**config.mk**
```make
export PLATFORM = ihp-sg13g2
export DESIGN_NAME = fdc_nodrive_controller
export DESIGN_NICKNAME = d
export VERILOG_FILES = /design/src/rtl/fdc_nodrive_pkg.sv /design/src/rtl/fdc_nodrive_bus_strobe.sv /design/src/rtl/fdc_nodrive_controller.sv
export SDC_FILE = /design/constraint.sdc
export NUM_CORES = 1
export LEC_CHECK = 0
export BUFFER_PORTS_ARGS = -buffer_cell sg13g2_buf_2
export CAP_MARGIN = 15
export CORE_UTILIZATION = 30
export DETAILED_ROUTE_END_ITERATION = 10
export GPL_TIMING_DRIVEN = 0
export RECOVER_POWER = 25
export SYNTH_ARGS = -nofsm -noshare
export SYNTH_HDL_FRONTEND = slang
export SYNTH_HIERARCHICAL = 1
export SYNTH_SLANG_ARGS = --single-unit
```
**constraint.sdc**
```tcl
create_clock -name clk -period 2.4 [get_ports clk]
set_clock_uncertainty 0.1 [all_clocks]
set_input_delay 0 -clock clk [delete_from_list [all_inputs] [get_ports clk]]
set_output_delay 0 -clock clk [all_outputs]
set_load 0.05 [all_outputs]
```
**src/rtl/fdc_nodrive_pkg.sv**
```systemverilog
// rtl/fdc_nodrive_pkg.sv - shared types, command table and status constants for the no-drive FDC
package fdc_nodrive_pkg;

  typedef enum logic [1:0] {
    ST_IDLE   = 2'd0,
    ST_PARAM  = 2'd1,
    ST_EXEC   = 2'd2,
    ST_RESULT = 2'd3
  } fdc_state_e;

  localparam logic [4:0] CMD_READ_TRACK    = 5'h02;
  localparam logic [4:0] CMD_SPECIFY       = 5'h03;
  localparam logic [4:0] CMD_SENSE_DRIVE   = 5'h04;
  localparam logic [4:0] CMD_WRITE_DATA    = 5'h05;
  localparam logic [4:0] CMD_READ_DATA     = 5'h06;
  localparam logic [4:0] CMD_RECALIBRATE   = 5'h07;
  localparam logic [4:0] CMD_SENSE_INT     = 5'h08;
  localparam logic [4:0] CMD_WRITE_DELETED = 5'h09;
  localparam logic [4:0] CMD_READ_ID       = 5'h0A;
  localparam logic [4:0] CMD_READ_DELETED  = 5'h0C;
  localparam logic [4:0] CMD_FORMAT        = 5'h0D;
  localparam logic [4:0] CMD_SEEK          = 5'h0F;
  localparam logic [4:0] CMD_SCAN_EQ       = 5'h11;
  localparam logic [4:0] CMD_SCAN_LE       = 5'h19;
  localparam logic [4:0] CMD_SCAN_HE       = 5'h1D;

  localparam logic [3:0] NPARAM_INVALID = 4'hF;

  localparam int MSR_RQM = 7;
  localparam int MSR_DIO = 6;
  localparam int MSR_CB  = 4;

  localparam logic [7:0] ST0_SEEK_END = 8'h78;
  localparam logic [7:0] ST0_ABNORMAL = 8'h48;
  localparam logic [7:0] ST0_INVALID  = 8'h80;

  localparam int STB_MSR_RD  = 0;
  localparam int STB_DATA_RD = 1;
  localparam int STB_DATA_WR = 2;
  localparam int STB_CTRL_WR = 3;

  // Number of parameter bytes following the command byte.
  function automatic logic [3:0] cmd_nparam(input logic [4:0] code);
    case (code)
      CMD_READ_TRACK, CMD_WRITE_DATA, CMD_READ_DATA, CMD_WRITE_DELETED,
      CMD_READ_DELETED, CMD_SCAN_EQ, CMD_SCAN_LE, CMD_SCAN_HE: cmd_nparam = 4'd8;
      CMD_FORMAT:                                               cmd_nparam = 4'd5;
      CMD_SPECIFY, CMD_SEEK:                                    cmd_nparam = 4'd2;
      CMD_SENSE_DRIVE, CMD_RECALIBRATE, CMD_READ_ID:            cmd_nparam = 4'd1;
      CMD_SENSE_INT:                                            cmd_nparam = 4'd0;
      default:                                                  cmd_nparam = NPARAM_INVALID;
    endcase
  endfunction

endpackage

```
**src/rtl/fdc_nodrive_bus_strobe.sv**
```systemverilog
// rtl/fdc_nodrive_bus_strobe.sv - start/end pulses for each decoded Z80 access
module fdc_bus_strobe (
  input  logic       clk,
  input  logic       rst_n,
  input  logic [3:0] dec,
  output logic [3:0] start,
  output logic [3:0] fin
);

  logic [3:0] dec_q, dec_d;

  always_comb dec_d = dec;

  always_ff @(posedge clk or negedge rst_n) begin
    if (!rst_n) dec_q <= '0;
    else        dec_q <= dec_d;
  end

  assign start = dec & ~dec_q;
  assign fin   = ~dec & dec_q;

endmodule

```
**src/rtl/fdc_nodrive_controller.sv**
```systemverilog
// rtl/fdc_nodrive_controller.sv - uPD765 phase sequencer that reports "no drive" to +3DOS
module fdc_nodrive_controller
  import fdc_nodrive_pkg::*;
#(
  parameter int EXEC_CYCLES = 64
) (
  input  logic        clk,
  input  logic        rst_n,
  input  logic [15:0] a,
  input  logic        iorq_n,
  input  logic        rd_n,
  input  logic        wr_n,
  input  logic [7:0]  din,
  output logic [7:0]  dout,
  output logic        oe,
  output logic        motor_on
);

  localparam int CW = (EXEC_CYCLES > 1) ? $clog2(EXEC_CYCLES) : 1;
  localparam logic [CW-1:0] EXEC_LOAD = CW'(EXEC_CYCLES - 1);

  logic       io_sel;
  logic [3:0] dec, stb_start, stb_fin;

  assign io_sel           = ~iorq_n & ~a[1];
  assign dec[STB_MSR_RD]  = io_sel & (a[15:12] == 4'h2) & ~rd_n;
  assign dec[STB_DATA_RD] = io_sel & (a[15:12] == 4'h3) & ~rd_n;
  assign dec[STB_DATA_WR] = io_sel & (a[15:12] == 4'h3) & ~wr_n;
  assign dec[STB_CTRL_WR] = io_sel & (a[15:12] == 4'h1) & ~wr_n;

  fdc_bus_strobe u_strobe (
    .clk   (clk),
    .rst_n (rst_n),
    .dec   (dec),
    .start (stb_start),
    .fin   (stb_fin)
  );

  fdc_state_e    state_q, state_d;
  logic [CW-1:0] cnt_q, cnt_d;
  logic [4:0]    cmd_q, cmd_d;
  logic [3:0]    nparam_q, nparam_d, pcount_q, pcount_d, np;
  logic [7:0]    param_q [5];
  logic [7:0]    param_d [5];
  logic [7:0]    res_q [7];
  logic [7:0]    res_d [7];
  logic [2:0]    res_len_q, res_len_d, idx_q, idx_d;
  logic          int_pending_q, int_pending_d, motor_q, motor_d;
  logic [7:0]    st0_pend_q, st0_pend_d, pcn_q, pcn_d, msr;
  logic [2:0]    hu;
  logic          chrn_valid;

  assign np         = cmd_nparam(din[4:0]);
  assign hu         = param_q[0][2:0];
  assign chrn_valid = (nparam_q == 4'd8);
  assign motor_on   = motor_q;

  always_ff @(posedge clk or negedge rst_n) begin
    if (!rst_n) begin
      state_q       <= ST_IDLE;
      cnt_q         <= '0;
      cmd_q         <= '0;
      nparam_q      <= '0;
      pcount_q      <= '0;
      param_q       <= '{default: 8'h00};
      res_q         <= '{default: 8'h00};
      res_len_q     <= '0;
      idx_q         <= '0;
      int_pending_q <= 1'b0;
      st0_pend_q    <= '0;
      pcn_q         <= '0;
      motor_q       <= 1'b0;
    end else begin
      state_q       <= state_d;
      cnt_q         <= cnt_d;
      cmd_q         <= cmd_d;
      nparam_q      <= nparam_d;
      pcount_q      <= pcount_d;
      param_q       <= param_d;
      res_q         <= res_d;
      res_len_q     <= res_len_d;
      idx_q         <= idx_d;
      int_pending_q <= int_pending_d;
      st0_pend_q    <= st0_pend_d;
      pcn_q         <= pcn_d;
      motor_q       <= motor_d;
    end
  end

  always_comb begin
    state_d       = state_q;
    cnt_d         = cnt_q;
    cmd_d         = cmd_q;
    nparam_d      = nparam_q;
    pcount_d      = pcount_q;
    param_d       = param_q;
    res_d         = res_q;
    res_len_d     = res_len_q;
    idx_d         = idx_q;
    int_pending_d = int_pending_q;
    st0_pend_d    = st0_pend_q;
    pcn_d         = pcn_q;
    motor_d       = stb_start[STB_CTRL_WR] ? din[3] : motor_q;

    case (state_q)
      ST_IDLE: begin
        if (stb_start[STB_DATA_WR]) begin
          cmd_d    = din[4:0];
          nparam_d = np;
          pcount_d = '0;
          if (np == NPARAM_INVALID) begin
            res_d[0]  = ST0_INVALID;
            res_len_d = 3'd1;
            idx_d     = '0;
            state_d   = ST_RESULT;
          end else if (np == 4'd0) begin
            cnt_d   = EXEC_LOAD;
            state_d = ST_EXEC;
          end else begin
            state_d = ST_PARAM;
          end
        end
      end
      ST_PARAM: begin
        if (stb_start[STB_DATA_WR]) begin
          // Only bytes 1..5 (hd/us and C/H/R/N) are ever reported back.
          if (pcount_q < 4'd5) param_d[pcount_q[2:0]] = din;
          pcount_d = pcount_q + 4'd1;
          if (pcount_q + 4'd1 == nparam_q) begin
            cnt_d   = EXEC_LOAD;
            state_d = ST_EXEC;
          end
        end
      end
      ST_EXEC: begin
        if (cnt_q != '0) begin
          cnt_d = cnt_q - 1'b1;
        end else begin
          idx_d = '0;
          case (cmd_q)
            CMD_SPECIFY: state_d = ST_IDLE;
            CMD_RECALIBRATE, CMD_SEEK: begin
              int_pending_d = 1'b1;
              st0_pend_d    = ST0_SEEK_END | {5'b0, hu};
              state_d       = ST_IDLE;
            end
            CMD_SENSE_DRIVE: begin
              res_d[0]  = {5'b0, hu};
              res_len_d = 3'd1;
              state_d   = ST_RESULT;
            end
            CMD_SENSE_INT: begin
              if (int_pending_q) begin
                res_d[0]      = st0_pend_q;
                res_d[1]      = pcn_q;
                res_len_d     = 3'd2;
                int_pending_d = 1'b0;
              end else begin
                res_d[0]  = ST0_INVALID;
                res_len_d = 3'd1;
              end
              state_d = ST_RESULT;
            end
            default: begin
              res_d[0]  = ST0_ABNORMAL | {5'b0, hu};
              res_d[1]  = 8'h00;
              res_d[2]  = 8'h00;
              res_d[3]  = chrn_valid ? param_q[1] : 8'h00;
              res_d[4]  = chrn_valid ? param_q[2] : 8'h00;
              res_d[5]  = chrn_valid ? param_q[3] : 8'h00;
              res_d[6]  = chrn_valid ? param_q[4] : 8'h00;
              res_len_d = 3'd7;
              state_d   = ST_RESULT;
            end
          endcase
        end
      end
      ST_RESULT: begin
        if (stb_fin[STB_DATA_RD]) begin
          if (idx_q == res_len_q - 3'd1) begin
            idx_d   = '0;
            state_d = ST_IDLE;
          end else begin
            idx_d = idx_q + 3'd1;
          end
        end
      end
      default: state_d = ST_IDLE;
    endcase
  end

  always_comb begin
    msr = 8'h00;
    case (state_q)
      ST_IDLE:   msr[MSR_RQM] = 1'b1;
      ST_PARAM:  begin msr[MSR_RQM] = 1'b1; msr[MSR_CB] = 1'b1; end
      ST_EXEC:   msr[MSR_CB] = 1'b1;
      ST_RESULT: begin msr[MSR_RQM] = 1'b1; msr[MSR_DIO] = 1'b1; msr[MSR_CB] = 1'b1; end
      default:   msr = 8'h00;
    endcase
    oe   = dec[STB_MSR_RD] | dec[STB_DATA_RD];
    dout = 8'hFF;
    if (dec[STB_MSR_RD])                             dout = msr;
    else if (dec[STB_DATA_RD] && state_q == ST_RESULT) dout = res_q[idx_q];
  end

  logic unused_ok;
  assign unused_ok = ^{stb_start[STB_MSR_RD], stb_start[STB_DATA_RD], stb_fin[STB_MSR_RD],
                       stb_fin[STB_DATA_WR], stb_fin[STB_CTRL_WR], a[11:2], a[0]};

endmodule

```
**ihp-sg13g2_excerpts/config.mk**
```make
# Some lines of ihp-sg13g2/config.mk
# A value set with ?= is a default, which the design's own settings replace.
export DONT_USE_CELLS += \
sg13g2_lgcp_1 \
sg13g2_sighold \
sg13g2_slgcp_1 \
sg13g2_dfrbp_2
export MIN_ROUTING_LAYER    ?= Metal2
export MAX_ROUTING_LAYER    ?= Metal5
```
**ihp-sg13g2_excerpts/tech.lef**
```lef
# Some lines of ihp-sg13g2/lef/sg13g2_tech.lef
LAYER Metal1
  TYPE ROUTING ;
  DIRECTION HORIZONTAL ;
  PITCH 0.42 ;
  WIDTH 0.16 ;
END Metal1
LAYER Metal2
  TYPE ROUTING ;
  DIRECTION VERTICAL ;
  PITCH 0.48 ;
  WIDTH 0.20 ;
END Metal2
LAYER Metal3
  TYPE ROUTING ;
  DIRECTION HORIZONTAL ;
  PITCH 0.42 ;
  WIDTH 0.20 ;
END Metal3
LAYER Metal4
  TYPE ROUTING ;
  DIRECTION VERTICAL ;
  PITCH 0.48 ;
  WIDTH 0.20 ;
END Metal4
LAYER Metal5
  TYPE ROUTING ;
  DIRECTION HORIZONTAL ;
  PITCH 0.42 ;
  WIDTH 0.20 ;
END Metal5
# Some lines of ihp-sg13g2/lef/sg13g2_stdcell.lef
SITE CoreSite
  CLASS CORE ;
  SIZE 0.48 BY 3.78 ;
END CoreSite
```
**ihp-sg13g2_excerpts/setRC.tcl**
```tcl
# Some lines of ihp-sg13g2/setRC.tcl
# kohm/um and pF/um, for estimates until the routed wires are extracted.
set_layer_rc -layer Metal2 -resistance 2.53519E-03 -capacitance 1.69121E-04
set_layer_rc -layer Metal3 -resistance 1.54329E-03 -capacitance 1.82832E-04
set_layer_rc -layer Metal4 -resistance 6.31424E-04 -capacitance 1.66454E-04
set_layer_rc -layer Metal5 -resistance 6.84051E-04 -capacitance 8.57431E-05
set_wire_rc -signal -resistance 2.07259E-03 -capacitance 1.73072E-04
set_wire_rc -clock -resistance 2.48603E-03 -capacitance 1.44812E-04
```
**ihp-sg13g2_excerpts/cells.lib**
```liberty
/* An excerpt, not the whole library; the values are those that the flow read. It holds, for a
   selection of cell families, the type with the most instances after synthesis (run 1). It also
   covers part of the worst setup path after synthesis (run 1). Delay tables are given for some arcs
   of that path, cut to the rows and columns near its slews and loads. The other tables are samples,
   cut to their first index points. Other cells, attributes and tables are omitted. */
/* ihp-sg13g2/lib/sg13g2_stdcell_typ_1p20V_25C.lib */
library (sg13g2_stdcell_typ_1p20V_25C) {
  delay_model : table_lookup;
  capacitive_load_unit (1,pf);
  leakage_power_unit : "1pW";
  time_unit : "1ns";
  voltage_unit : "1V";
  nom_temperature : 25;
  nom_voltage : 1.2;
  operating_conditions (sg13g2_stdcell_typ_1p20V_25C) {
    process : 1;
    temperature : 25;
    voltage : 1.2;
  }
  lu_table_template (TIMING_DELAY_7x7ds1) {
    variable_1 : input_net_transition;
    variable_2 : total_output_net_capacitance;
  }
  power_lut_template (passive_POWER_7x1ds1) {
    variable_1 : input_transition_time;
  }
  cell (sg13g2_dfrbpq_1) {
    area : 48.9888;
    cell_leakage_power : 510.516;
    pin (Q) {
      direction : "output";
      function : "IQ";
    }
    pin (CLK) {
      direction : "input";
      capacitance : 0.00276968;
      internal_power () {
        rise_power (passive_POWER_7x1ds1) {
          index_1 ("0.0186, 0.0966, 0.174");
          values ( \
            "0.0110468, 0.0106605, 0.0106869" \
          );
        }
      }
    }
    pin (D) {
      direction : "input";
      capacitance : 0.00141962;
    }
    pin (RESET_B) {
      direction : "input";
      capacitance : 0.00508666;
    }
    ff (IQ,IQN) {
      clear : "RESET_B'";
      clocked_on : "CLK";
      next_state : "D";
    }
  }
  cell (sg13g2_inv_1) {
    area : 5.4432;
    pin (Y) {
      direction : "output";
      function : "!(A)";
      timing () {
        related_pin : "A";
        timing_sense : negative_unate;
        timing_type : combinational;
        cell_fall (TIMING_DELAY_7x7ds1) {
          index_1 ("0.0186, 0.0966, 0.174, 0.3294");
          index_2 ("0.0234, 0.039");
          values ( \
            "0.0721482, 0.106608", \
            "0.11785, 0.155482", \
            "0.151895, 0.196172", \
            "0.20284, 0.259958" \
          );
        }
      }
    }
    pin (A) {
      direction : "input";
      capacitance : 0.00286745;
    }
  }
  cell (sg13g2_mux2_1) {
    area : 18.144;
    cell_leakage_power : 246.339;
    pin (X) {
      direction : "output";
      function : "(!S*A0)+(S*A1)";
    }
    pin (A0) {
      direction : "input";
      capacitance : 0.00278055;
    }
    pin (A1) {
      direction : "input";
      capacitance : 0.00288461;
    }
    pin (S) {
      direction : "input";
      capacitance : 0.00505031;
    }
  }
  cell (sg13g2_nand2_1) {
    area : 7.2576;
    cell_leakage_power : 81.2456;
    pin (Y) {
      direction : "output";
      function : "!(A*B)";
      timing () {
        related_pin : "B";
        timing_sense : negative_unate;
        timing_type : combinational;
        cell_fall (TIMING_DELAY_7x7ds1) {
          index_1 ("0.0186, 0.0966, 0.174");
          index_2 ("0.001, 0.0234, 0.039");
          values ( \
            "0.0350609, 0.128175, 0.191859", \
            "0.0596944, 0.16506, 0.229528", \
            "0.0739712, 0.196359, 0.264002" \
          );
        }
      }
    }
    pin (A) {
      direction : "input";
      capacitance : 0.00288593;
    }
    pin (B) {
      direction : "input";
      capacitance : 0.00297812;
    }
  }
  cell (sg13g2_nor2b_2) {
    area : 12.7008;
    pin (Y) {
      direction : "output";
      function : "!(A+!B_N)";
      timing () {
        related_pin : "B_N";
        timing_sense : positive_unate;
        timing_type : combinational;
        cell_rise (TIMING_DELAY_7x7ds1) {
          index_1 ("0.0186, 0.0966, 0.174");
          index_2 ("0.001, 0.0468");
          values ( \
            "0.0785573, 0.213982", \
            "0.116584, 0.252127", \
            "0.14183, 0.278166" \
          );
        }
      }
    }
    pin (A) {
      direction : "input";
      capacitance : 0.00567165;
    }
    pin (B_N) {
      direction : "input";
      capacitance : 0.00268047;
    }
  }
  cell (sg13g2_o21ai_1) {
    area : 9.072;
    cell_leakage_power : 126.64;
    pin (Y) {
      direction : "output";
      function : "!((A1+A2)*B1)";
    }
    pin (A1) {
      direction : "input";
      capacitance : 0.00337155;
    }
    pin (A2) {
      direction : "input";
      capacitance : 0.0033406;
    }
    pin (B1) {
      direction : "input";
      capacitance : 0.00320963;
    }
  }
  cell (sg13g2_or3_1) {
    area : 12.7008;
    pin (X) {
      direction : "output";
      function : "(A+B+C)";
      timing () {
        related_pin : "C";
        timing_sense : positive_unate;
        timing_type : combinational;
        cell_fall (TIMING_DELAY_7x7ds1) {
          index_1 ("0.0186, 0.0966");
          index_2 ("0.001, 0.0234, 0.039");
          values ( \
            "0.11264, 0.18736, 0.225768", \
            "0.141305, 0.216676, 0.254781" \
          );
        }
      }
    }
    pin (A) {
      direction : "input";
      capacitance : 0.00259423;
    }
    pin (B) {
      direction : "input";
      capacitance : 0.00252763;
    }
    pin (C) {
      direction : "input";
      capacitance : 0.00240308;
    }
  }
}
```
# --- Word-level counts from Yosys, hierarchy flattened ---
# Memory sizes are Yosys's and may differ from the RTL's.
# Cells that the tools add are included.
word_totals:
  mem_count: 1
  input_bits: 29
  reg_bits: 125
  latch_bits: 0
  romBits: 128
  ram_bits: 0
  output_inout_bits: 10
  word_cells: 164
op_classes:
  eq_ne: 27
  add_sub_neg: 4
  magnitude_cmp: 4
  n_div: 0
  muxes: 57
  bitwise_logic: 22
  mul: 0
  shift: 0
  reduce_logical: 27
memory_table:
  columns: ["name", "depth", "word_bits", "read_ports", "rd_ports_with_merged_regs", "write_ports", "line", "source"]
  rows:
  - ["(no name shown)", 32, 4, 1, 0, 0, "fdc_nodrive_pkg.sv:44", "case (code)"]
op_table:
  columns: ["cell", "n"]
  rows:
  - ["$mux W8", 13]
  - ["$mux W56", 1]
  - ["$bwmux W40", 1]
  - ["$mux W6", 6]
  - ["$mux W32", 1]
  - ["$pmux W8 S2", 2]
  - ["$bmux W8 S3", 1]
  - ["$demux W8 S3", 1]
  - ["$mux W3", 8]
  - ["$ne A2 B2 Y1 const B", 12]
  - ["$pmux W8 S3", 1]
  - ["$mux W2", 10]
  - ["$pmux W3 S3", 2]
  - ["$pmux W6 S3", 1]
  - ["$reduce_and A3 Y1", 5]
  - ["$eq A5 B3 Y1 const B", 2]
  - ["$eq A5 B4 Y1 const B", 2]
  - ["$reduce_and A5 Y1", 2]
  - ["$reduce_or A3 Y1", 3]
  - ["$and A1 B1 Y1", 8]
  - ["$eq A4 B2 Y1 const B", 2]
  - ["$eq A4 B4 Y1 const B", 2]
  - ["$ge A4 B4 Y1 const B", 2]
  - ["$mux W4", 2]
  - ["other kinds (37)", 51]

# --- Logic depth before layout (Yosys ltp) ---
# Gate-level depths: netlist (run 1).
depth:
  depth_word: 8
  ltp_mapped: 10
  depth_no_buf: 9

# --- Modules after synthesis ---
# The synthesis (run 1) kept the hierarchy.
by_module_without_submodules:
  columns: ["module", "area_per_inst_um2", "instances", "seq_area_each_um2", "cells_per_inst"]
  rows:
  - ["fdc_nodrive_controller", 10176.3, 1, 5192.8, 593]
  - ["fdc_bus_strobe", 268.5, 1, 196.0, 12]

# --- Least setup slack after synthesis (run 1) ---
# OpenSTA, ideal clock, no wires.
synth_timing:
  path_kind: "input -> register"
  start: "input port a[12]"
  end: "register param_q[24] (netlist name)"
  path_stages: 10
  t_required_ns: 2.178
  path_slack_ns: 0.717
  arrival_time_ns: 1.461
  path_buffers: 2
  setup_time_ns: 0.122
  cell_sequence: "buf_1 > inv_1 > nor4_1 > nor2b_1 > nor2b_2 > nand2_1 > or3_1 > nor2_1 > buf_2 > mux2_1"
synth_between:
  elab_chain_len: 5
synth_rtl:
  columns: ["element", "line", "source"]
  rows:
  - ["start, declared", "fdc_nodrive_controller.sv:9", "input logic [15:0] a,"]
  - ["$eq A4 B2 Y1", "fdc_nodrive_controller.sv:28", "assign dec[STB_DATA_WR] = io_sel & (a[15:12] == 4'h3) & ~wr_n;"]
  - ["$and A1 B1 Y1 (2 in a row)", "fdc_nodrive_controller.sv:28", null]
  - ["via dec[2]", "fdc_nodrive_controller.sv:23", "logic [3:0] dec, stb_start, stb_fin;"]
  - ["$and A4 B4 Y4", "fdc_nodrive_bus_strobe.sv:19", "assign start = dec & ~dec_q;"]
  - ["via stb_start[2]", "fdc_nodrive_controller.sv:23", null]
  - ["$reduce_and A3 Y1 (no line)", null, null]
  - ["end signal, assigned", "fdc_nodrive_controller.sv:79", "param_q <= param_d;"]
  - ["end, declared", "fdc_nodrive_controller.sv:43", "logic [7:0] param_q [5];"]
# The timed path passes the listed nets, and every way through them passes these cells.
# A chain may end at the register's enable or synchronous reset.

# --- Final worst setup path (run 1) ---
layout_timing:
  start: "input port a[13]"
  end: "register param_q[31] (netlist name)"
# Same word-level chain as after synthesis.

# --- Cells and area after synthesis (run 1), for the excerpt's cell types ---
synth_cells_by_type:
  columns: ["lib_cell", "n", "total_area_um2"]
  rows:
  - ["dfrbpq_1", 110, 5388.8]
  - ["nand2_1", 93, 675.0]
  - ["o21ai_1", 83, 753.0]
  - ["mux2_1", 56, 1016.1]
  - ["inv_1", 18, 98.0]
  - ["nor2b_2", 1, 12.7]
  - ["or3_1", 1, 12.7]
  - ["other types (30)", 243, 2488.7]
  - ["all cells", 605, 10444.9]

# --- Worst setup path after synthesis (run 1), arc by arc ---
# OpenSTA, ideal clock, no wires.
synth_path_start:
  path_kind: "input -> register"
  port_arrival_ns: 0.0000
synth_arcs:
  columns: ["lib_cell", "arc", "edges", "input_slew_ns", "load_cap_pF", "arc_delay_ns", "t_out_ns"]
  rows:
  - ["buf_1", "A->X", "rise->rise", 0.0000, 0.0244, 0.1100, 0.1100]
  - ["inv_1", "A->Y", "rise->fall", 0.1075, 0.0241, 0.1243, 0.2343]
  - ["nor4_1", "B->Y", "fall->rise", 0.0936, 0.0067, 0.2033, 0.4376]
  - ["nor2b_1", "B_N->Y", "rise->rise", 0.1759, 0.0170, 0.2218, 0.6594]
  - ["nor2b_2", "B_N->Y", "rise->rise", 0.1573, 0.0093, 0.1611, 0.8205]
  - ["nand2_1", "B->Y", "rise->fall", 0.0591, 0.0106, 0.0906, 0.9111]
  - ["or3_1", "C->X", "fall->fall", 0.0791, 0.0144, 0.1798, 1.0909]
  - ["nor2_1", "A->Y", "fall->rise", 0.0684, 0.0027, 0.0672, 1.1581]
  - ["buf_2", "A->X", "rise->rise", 0.0478, 0.0408, 0.1314, 1.2894]
  - ["mux2_1", "S->X", "rise->fall", 0.0927, 0.0014, 0.1716, 1.4610]
synth_capture:
  arrival_time_ns: 1.4610
  t_required_ns: 2.1777
  path_slack_ns: 0.7167

==> metrics.txt, run 1 <==
status complete, but fails checks; failing checks fanout limit; number of diodes 0; P&R area growth vs syn 15.6%; mean post-synth cell area between 15 and 20 um^2; Startpoint Class input port; Worst-Skew Late Latency around 0.3 ns; antenna-violating nets left 0; Leak around 1400 nW; register clock-pin slew on the reported worst setup and hold paths roughly 0.030 ns; crit path max fanout 8; GRT Util Overall under 10%; TNS Setup 0 ns; worst min-delay path class in2reg; Worst Setup Slack, final roughly 0.34 ns; worst slack, placed 0.170 ns; Root Driver buf_8; RSZ-0062 raised after global routing false; DP HPWL roughly 15 mm; Crit Path Category in2reg; CTS resizes 0; r2r setup slk between 0.5 and 0.6 ns; drt pass-1 iters 4; PortBufs 25; layout cell share with drive strength beyond 1 between 10% and 20%; Design Power 4.17 mW; die extent in x between 200 and 250 um; CTS Sinks approximately 110; grt ovf 0; Yosys warnings 4; min-delay src din[3]; global routing's busiest layer Metal2; Max Clk Rate 486 MHz; reg-to-reg endpoint res_q[31]$_DFFE_PN0P_; crit end category register; nets between 700 and 800; Final Cell Area approximately 12000 um^2; R2R depth 12; initial antenna violation count 0; cell area after synthesis 10300 um^2; routed len/inst ~29 um; H-tree Lvls 4; 1st-iter DRT viols 260; starting density of the core between 30% and 40%; via count 4610; DP Area between 10000 and 15000 um^2; overall routed net length approximately 20 mm; Finish-stage setup viols 0; multi-input gate area in the final layout about 4400 um^2; number of well taps 0; Metal3 wire length 9.35 mm; Worst Max-Slew Pin Slew a little under 0.4 ns; Post-Syn Instances between 500 and 600; Metal4 usage 0%; Fillers roughly 2100; Setup Buffers After CTS 0; max-cap viol count 0; GPL Wtd Cong 0.469; WHS Endpoint nparam_q[2]$_DFFE_PN0P_; post-cts hold buffer count 15; detailed-route DRC error count 0; Final Critical Period approximately 2.1 ns; hold slack ~0.029 ns; Metal4 wire length between 700 and 800 um; vias in the first global route 4800; Clock Path Buffers 2; register area between 5000 and 6000 um^2; Max-Slew Margin vs Limit a little over four fifths; maximum vdd drop between 6000 and 7000 uV; final instance count without filler cells 710; Num CTS Buffers 17; hold path depth 5; Final Hold Fails 0; Core ar. ~34000 um^2; Final Util around 36%; Vias per Instance approximately 6.5; Die Y around 220 um; Syn Nets between 600 and 700; IO Pins 39; row count 48; Metal2 Usage GRT between 10 and 15%; CTS tree built; max-slew violations 0; Arrival @ worst endpoint ~2.1 ns; Power Density about 350 nW/um^2; max-fanout violation count 1; first-pass GRT wire length 31.5 mm; required time worst endpoint about 2.5 ns; GR Util Metal3 under 10%; WL Metal2 slightly above 10 mm; crit share post-route 85.7%; r2r startpoint state_q[0]$_DFFE_PN0P_; largest net degree at the start of global routing 17; Die ar. about 49000 um^2; Placed Cells 675
[flip-flops by register name, indices dropped and copies added, names as in the netlist]
name and flops:
u_strobe/dec_q 3, hu 3, res_q 38, cmd_q 5, cnt_q 6, motor_on 1, st0_pend_q 4, pcount_q 4
int_pending_q 1, param_q 32, state_q 2, res_len_q 3, nparam_q 4, idx_q 3
[final cells by class]
cell class              count  share of cell area (%)
plain buffers              43                    4.05
flip-flops and latches    109                    44.7
multi-input cells         426                    36.9
inverters                  20                   0.941
clock buffers              17                    6.27
repair buffers             92                    7.07
clock inverters             3                   0.137
[how the worst max path moves through the flow]
stage	cells past startpoint	startpoint	endpoint
finish	11	a[13]	param_q[31]$_DFFE_PN0P_
global route	9	idx_q[2]$_DFFE_PN0P_	dout[5]
CTS	9	idx_q[2]$_DFFE_PN0P_	dout[3]
detailed placement	9	a[12]	param_q[6]$_DFFE_PN0P_
global placement	9	a[12]	param_q[7]$_DFFE_PN0P_
floorplan	10	a[12]	param_q[24]$_DFFE_PN0P_
[layout by cell type (no fill, tap or decap), types with 12 or more instances in the layout]
master           n
nor2b_1         15
a21oi_1         30
dlygate4sd3_1   15
nand3_1         12
nor3_1          14
nor2_1          26
o21ai_1         83
nand2b_1        19
inv_1           21
buf_2           39
buf_16          17
nand2_1         93
mux2_1          56
dfrbpq_1       109
a22oi_1         17
buf_1           68
[power breakdown]
group | switching, mW | internal (mW)
sequential | 0.00858 | 2.44
clock | 0.524 | 1.00
combinational | 0.116 | 0.0737
[worst max-delay path: stages]
cell           delay (ns)
dlygate4sd3_1        0.35
buf_2                0.08
inv_1                0.04
nor4_1               0.32
nor2b_1              0.29
nor2b_2              0.21
nand2_1              0.15
or3_1                0.22
nor2_1               0.09
buf_2                0.20
mux2_1               0.21
[routing by layer]
layer / vias to the layer above / share of wire [%]
Metal1: 2380 / -
Metal2: 2126 / 50
Metal3: 102 / 46
Metal4: 2 / 3.6
Metal5: - / 0.074
(Power assumes the default switching activity.)
==> run 2, diff against run 1 <==
CELL_PAD_IN_SITES_DETAIL_PLACEMENT = 1   (was not set)
CELL_PAD_IN_SITES_GLOBAL_PLACEMENT = 1   (was not set)
MAX_ROUTING_LAYER = Metal4   (was not set)
PLACE_DENSITY_LB_ADDON = 0.1   (was not set)
==> metrics.txt, run 2 (synthesis results as in run 1) <==
Worst Max-Slew Pin Slew 0.435 ns (+0.0471 ns); Startpoint Class register; GRT Util Overall 9.44% (+3.8 points); Setup Buffers After CTS 0 (unchanged); Final Critical Period 2.17 ns (+0.109 ns); detailed-route DRC error count 0 (unchanged); Worst-Skew Late Latency 0.30 ns (about the same); reg-to-reg endpoint res_q[8]$_DFFE_PN0P_; worst min-delay path class in2reg; drt pass-1 iters 4 (unchanged); Num CTS Buffers 17 (unchanged); antenna-violating nets left 0 (unchanged); WHS Endpoint nparam_q[2]$_DFFE_PN0P_; Core ar. 33600 um^2 (unchanged); Flop pwr share 58.4% (-0.4 points); crit end category output port; starting density of the core 30.8% (unchanged); first-pass GRT wire length 36.8 mm (+17%); max-fanout violation count 1 (unchanged); R2R depth 12 (unchanged); overall routed net length 24.4 mm (+20%); required time worst endpoint 2.30 ns (-0.18 ns); Top reg by flops res_q; Max Clk Rate 462 MHz (-5.0%); crit share post-route 90.3% (+4.5 points); Int Pwr 3.51 mW (about the same); maximum vdd drop 8280 uV (+27%); Placed Cells 674 (-0.15%); most common cell after layout, fill and taps aside dfrbpq_1; r2r startpoint state_q[0]$_DFFE_PN0P_; hold path depth 5 (unchanged); vias in the first global route 5075 (+5.7%); Die ar. 48700 um^2 (unchanged); Max-Slew Margin vs Limit 82.7% (-1.9 points); Leak 1360 nW (-4.5%); RSZ-0062 raised after global routing false; layout cell share with drive strength beyond 1 11.5% (+0.048 points); Die Y 221 um (unchanged); most frequent cells in the layout dfrbpq_1 (109), nand2_1 (93), o21ai_1 (83), buf_1 (67), mux2_1 (56); failing checks fanout limit; r2r setup slk 0.49 ns (-0.02 ns); grt ovf 0 (unchanged); status complete, but fails checks; number of well taps 0 (unchanged); nets 735 (-0.41%); largest net degree at the start of global routing 17 (unchanged); Comb power frac 4.7% (about the same); Arrival @ worst endpoint 2.07 ns (-0.07 ns); number of diodes 0 (unchanged); cells along the critical path buf_16, buf_1, inv_1, nor2_1, a22oi_1, o21ai_1, nor3_1, o21ai_1, buf_2; Worst path slowest cell nor2_1; min-delay src din[2]; crit path max fanout 8 (unchanged); Finish-stage setup viols 0 (unchanged); DP HPWL 19.0 mm (+23%); Vias per Instance 6.54 (+0.66%); GPL Wtd Cong 0.633 (+35%); max-slew violations 0 (unchanged); 1st-iter DRT viols 216 (-17%); initial antenna violation count 0 (unchanged); Power Density 352 nW/um^2 (+0.91%); cell depth of the worst setup path 9 (-2); Buf/Inv on CP 4 (unchanged); CTS resizes 0 (unchanged); Clock power frac 36.9% (+0.2 points); CTS Sinks 109 (unchanged); IO Pins 39 (unchanged); P&R area growth vs syn 15.2%; Crit Path Category reg2out; Max stage delay on crit path 0.37 ns (+0.02 ns); H-tree Lvls 4 (unchanged); CTS tree built; crit-path leading delay family buffers and inverters; Largest regs res_q x38, param_q x32, cnt_q x6; max reg flops 38 (unchanged); switching part of the total 16.1% (+0.53 points); Clock Path Buffers 2 (unchanged); TNS Setup 0 ns (unchanged); routed len/inst 34.5 um (+21%); final instance count without filler cells 707 (-0.42%); via count 4621 (+0.24%); Net Sw Power 675 uW (+4.0%); most frequent CP cell o21ai_1; row count 48 (unchanged); PortBufs 25 (unchanged); register clock-pin slew on the reported worst setup and hold paths 0.03 ns (about the same); die extent in x 221 um (unchanged); Design Power 4.19 mW (+0.57%); Final Hold Fails 0 (unchanged); max-cap viol count 0 (unchanged); Root Driver buf_8
run 2: changes by cell type in the layout (fill, tap and decap cells not counted):
| cell | change |
|---|---|
| dlygate4sd3_1 | -2 |
| buf_1 | -1 |
run 2: tightest hold or removal path: stages:
cell and delay [ns]:
buf_2 0.06, or4_1 0.08, o21ai_1 0.08, a221oi_1 0.09, a21oi_1 0.07
run 2: final cells by class:
type / instances / area [um^2]
fillers: 2359 / 21700
flip-flops and latches: 109 / 5340
plain buffers: 43 / 484
repair buffers: 89 / 806
clock buffers: 17 / 749
multi-input cells: 426 / 4410
inverters: 20 / 112
clock inverters: 3 / 16.3
run 2: power groups by stage:
stage / registers [mW] / logic (mW) / clock network (mW)
finish: 2.45 / 0.195 / 1.55
global route: 2.45 / 0.216 / 1.64
CTS: 2.45 / 0.199 / 1.58
detailed placement: 2.47 / 0.189 / 0
global placement: 2.48 / 0.168 / 0
floorplan: 2.47 / 0.0956 / 0
run 2: how the worst max path moves through the flow:
| stage | from | endpoint |
|---|---|---|
| 2_1_floorplan | a[12] | param_q[24]$_DFFE_PN0P_ |
| 3_3_place_gp | a[12] | param_q[3]$_DFFE_PN0P_ |
| 3_5_place_dp | a[12] | param_q[2]$_DFFE_PN0P_ |
| 4_1_cts | idx_q[2]$_DFFE_PN0P_ | dout[4] |
| 5_1_grt | idx_q[2]$_DFFE_PN0P_ | dout[4] |
| 6_report | idx_q[2]$_DFFE_PN0P_ | dout[4] |
run 2: layer usage:
layer,global-route usage [%],wire length [um]
Metal5,-,0
Metal3,11.5,11500
Metal4,0.271,490
Metal2,15.9,12400
run 2: stage by stage:
step	cell area (um^2)	hold WS (ns)	utilization [%]	setup WS, ns
4_1_cts	11900	0.0332	35.4	0.198
6_report	11900	0.0295	35.4	0.233
5_1_grt	11900	0.0710	35.4	0.00302
2_1_floorplan	10300	-0.0333	-	0.777
3_3_place_gp	10600	0.0395	31.4	0.0748
3_5_place_dp	10900	0.0504	32.5	0.0122
run 2: timing repair:
item | in CTS | in global routing
endpoints found under the setup margin | 0 | 0
endpoints found under the hold margin | 21 | 0
hold buffers | 13 | 0
==> run 3, diff against run 2 <==
SYNTH_HIERARCHICAL = not set   (was 1)
==> metrics.txt, run 3 <==
crit path max fanout 8 (unchanged); Max Clk Rate 464 MHz (+0.54%); nets 747 (+1.6%); uppermost layer routed Metal4; maximum vdd drop 2940 uV (-65%); Fillers 2390 (+1.3%); first-pass GRT wire length 39.0 mm (+6.1%); Syn Nets 641 (+2.2%); Arrival @ worst endpoint 2.05 ns (-0.02 ns); GRT Util Overall 9.85% (+0.41 points); cells along the critical path buf_2, buf_1, buf_1, buf_1, nand2_1, nor4_1, a22oi_1, buf_2; hold path depth 5 (unchanged); TNS Setup 0 ns (unchanged); Setup Buffers After CTS 0 (unchanged); WL Metal2 13.1 mm (+5.3%); max-fanout violation count 1 (unchanged); Max-Slew Margin vs Limit 77.1% (-5.6 points); Root Driver buf_8; CTS resizes 0 (unchanged); final instance count without filler cells 719 (+1.7%); Synth top cells by count dfrbpq_1 (109), nand2_1 (92), o21ai_1 (62), mux2_1 (58), buf_1 (34); Metal4 wire length 387 um (-21%); Vias per Instance 6.69 (+2.4%); Finish-stage setup viols 0 (unchanged); reg-to-reg endpoint res_q[17]$_DFFE_PN0P_; die extent in x 222 um (+0.75%); Startpoint Class register; min-delay src din[2]; cell area after synthesis 10500 um^2 (+1.8%); GPL Wtd Cong 0.622 (-1.6%); Metal3 wire length 12.0 mm (+4.5%); Primary FF master, synth dfrbpq_1; number of well taps 0 (unchanged); Worst Max-Slew Pin Slew 0.574 ns (+0.140 ns); Power Density 404 nW/um^2 (+15%); Core ar. 34600 um^2 (+2.9%); most common cell after layout, fill and taps aside dfrbpq_1; H-tree Lvls 4 (unchanged); Design Power 4.88 mW (+16%); Die ar. 49400 um^2 (+1.5%); status complete, but fails checks; Final Critical Period 2.15 ns (-0.0117 ns); number of diodes 0 (unchanged); cells taking the most area after synthesis dfrbpq_1 (51%), mux2_1 (10%), nand2_1 (6.3%); via count 4812 (+4.1%); overall routed net length 25.4 mm (+4.4%); layout cell share with drive strength beyond 1 8.76% (-2.7 points); antenna-violating nets left 0 (unchanged); largest net degree at the start of global routing 17 (unchanged); sequential element share of the synthesized area roughly 50%; row count 49 (+2.1%); starting density of the core 30.4% (-0.33 points); r2r startpoint cnt_q[0]$_DFFE_PN0P_; r2r setup slk 0.35 ns (-0.14 ns); CTS tree built; Num CTS Buffers 17 (unchanged); Worst-Skew Late Latency 0.31 ns (about the same); R2R depth 10 (-2); max reg flops 38 (unchanged); Placed Cells 685 (+1.6%); Max stage delay on crit path 0.30 ns (-0.07 ns); P&R area growth vs syn 14.8%; RSZ-0062 raised after global routing false; failing checks fanout limit; PortBufs 23 (-8.0%); most instantiated library cell after synthesis dfrbpq_1; Buf/Inv on CP 5 (+1); drt pass-1 iters 6 (+2); Final Hold Fails 0 (unchanged); initial antenna violation count 0 (unchanged); WHS Endpoint nparam_q[3]$_DFFE_PN0P_; detailed-route DRC error count 0 (unchanged); hold slack 0.0233 ns (-0.00616 ns); Worst path slowest cell nor4_1; required time worst endpoint 2.30 ns (about the same); 1st-iter DRT viols 196 (-9.3%); Yosys warnings 1 (-3); Leak 1410 nW (+3.9%); crit share post-route 89.8% (-0.49 points); most frequent cells in the layout dfrbpq_1 (109), nand2_1 (92), buf_1 (87), o21ai_1 (62), mux2_1 (58); Unique masters post-synth 34; mean post-synth cell area 17.2 um^2 (-0.54%); Post-Syn Instances 612 (+2.3%); grt ovf 0 (unchanged); crit end category output port; routed len/inst 35.4 um (+2.7%); IO Pins 39 (unchanged); FF+latch count, synth ~110; Final Util 34.9% (-0.50 points); worst min-delay path class in2reg; CTS Sinks 109 (unchanged); max-slew violations 0 (unchanged); crit-path leading delay family buffers and inverters; Yosys top cell by area dfrbpq_1; DP HPWL 19.6 mm (+3.3%); most frequent CP cell buf_1; Crit Path Category reg2out; max-cap viol count 0 (unchanged); Largest regs res_q x38, param_q x32, cnt_q x6; register clock-pin slew on the reported worst setup and hold paths 0.03 ns (about the same); Die Y 222 um (+0.75%); top cell type's share of synthesized area approximately half; Top reg by flops res_q; Clock Path Buffers 2 (unchanged); vias in the first global route 5308 (+4.6%)
-- run 3: worst reg2reg max path, delay by kind of cell (launching register included) --
kind	cells	stage delay, ns
buffers and inverters	6	0.83
and+or+nand+nor	3	0.64
DFF	1	0.22
AOI/OAI and AO/OA	1	0.14
-- run 3: cells by family after synthesis --
group | synth area share, %
compound gates | 13.9
xor+xnor | 0.827
simple gates | 18.8
buf+inv | 5.77
flops | 50.7
mux | 10.0
-- run 3: repair_timing --
item | in CTS | in global routing
setup endpoints to repair | 0 | 0
hold buffers | 14 | 0
hold endpoints to repair | 21 | 0
-- run 3: metrics by stage --
| stage | setup WS, ns | cell area, um^2 |
|---|---|---|
| finish | 0.245 | 12100 |
| global route | 0.0343 | 12100 |
| CTS | 0.175 | 12100 |
| detailed placement | 0.338 | 11100 |
| global placement | 0.574 | 10700 |
| floorplan | 1.01 | 10500 |
-- run 3: final cells by class --
class,count,area (um^2),share of cell area [%]
plain buffers,53,497,4.11
clock buffers,17,749,6.20
clock inverters,3,16.3,0.135
inverters,19,103,0.856
multi-input cells,431,4580,37.9
flip-flops and latches,109,5340,44.2
repair buffers,87,797,6.59
-- run 3: worst max-delay path by stage --
| stage | cells past startpoint | to | from | slack [ns] |
|---|---|---|---|---|
| after CTS | 8 | dout[6] | state_q[0]$_DFFE_PN0P_ | 0.18 |
| after detailed placement | 10 | res_q[12]$_DFFE_PN0P_ | cnt_q[0]$_DFFE_PN0P_ | 0.34 |
| after floorplan | 7 | dout[4] | idx_q[0]$_DFFE_PN0P_ | 1.01 |
| after global routing | 9 | dout[4] | idx_q[0]$_DFFE_PN0P_ | 0.03 |
| after global placement | 1 | res_q[3]$_DFFE_PN0P_ | rst_n | 0.57 |
| final | 8 | dout[6] | state_q[0]$_DFFE_PN0P_ | 0.25 |
-- run 3: where the power goes --
part	total, mW	internal [mW]	switching, mW
Sequential	2.66	2.61	0.0560
Combinational	0.675	0.263	0.412
Clock	1.54	1.00	0.540
Total	4.88	3.87	1.01
-- run 3: per-layer routing --
metal,global-route usage (%),vias to the layer above
Metal5,-,-
Metal4,0,0
Metal3,12.0,63
Metal2,17.0,2305
Metal1,-,2444
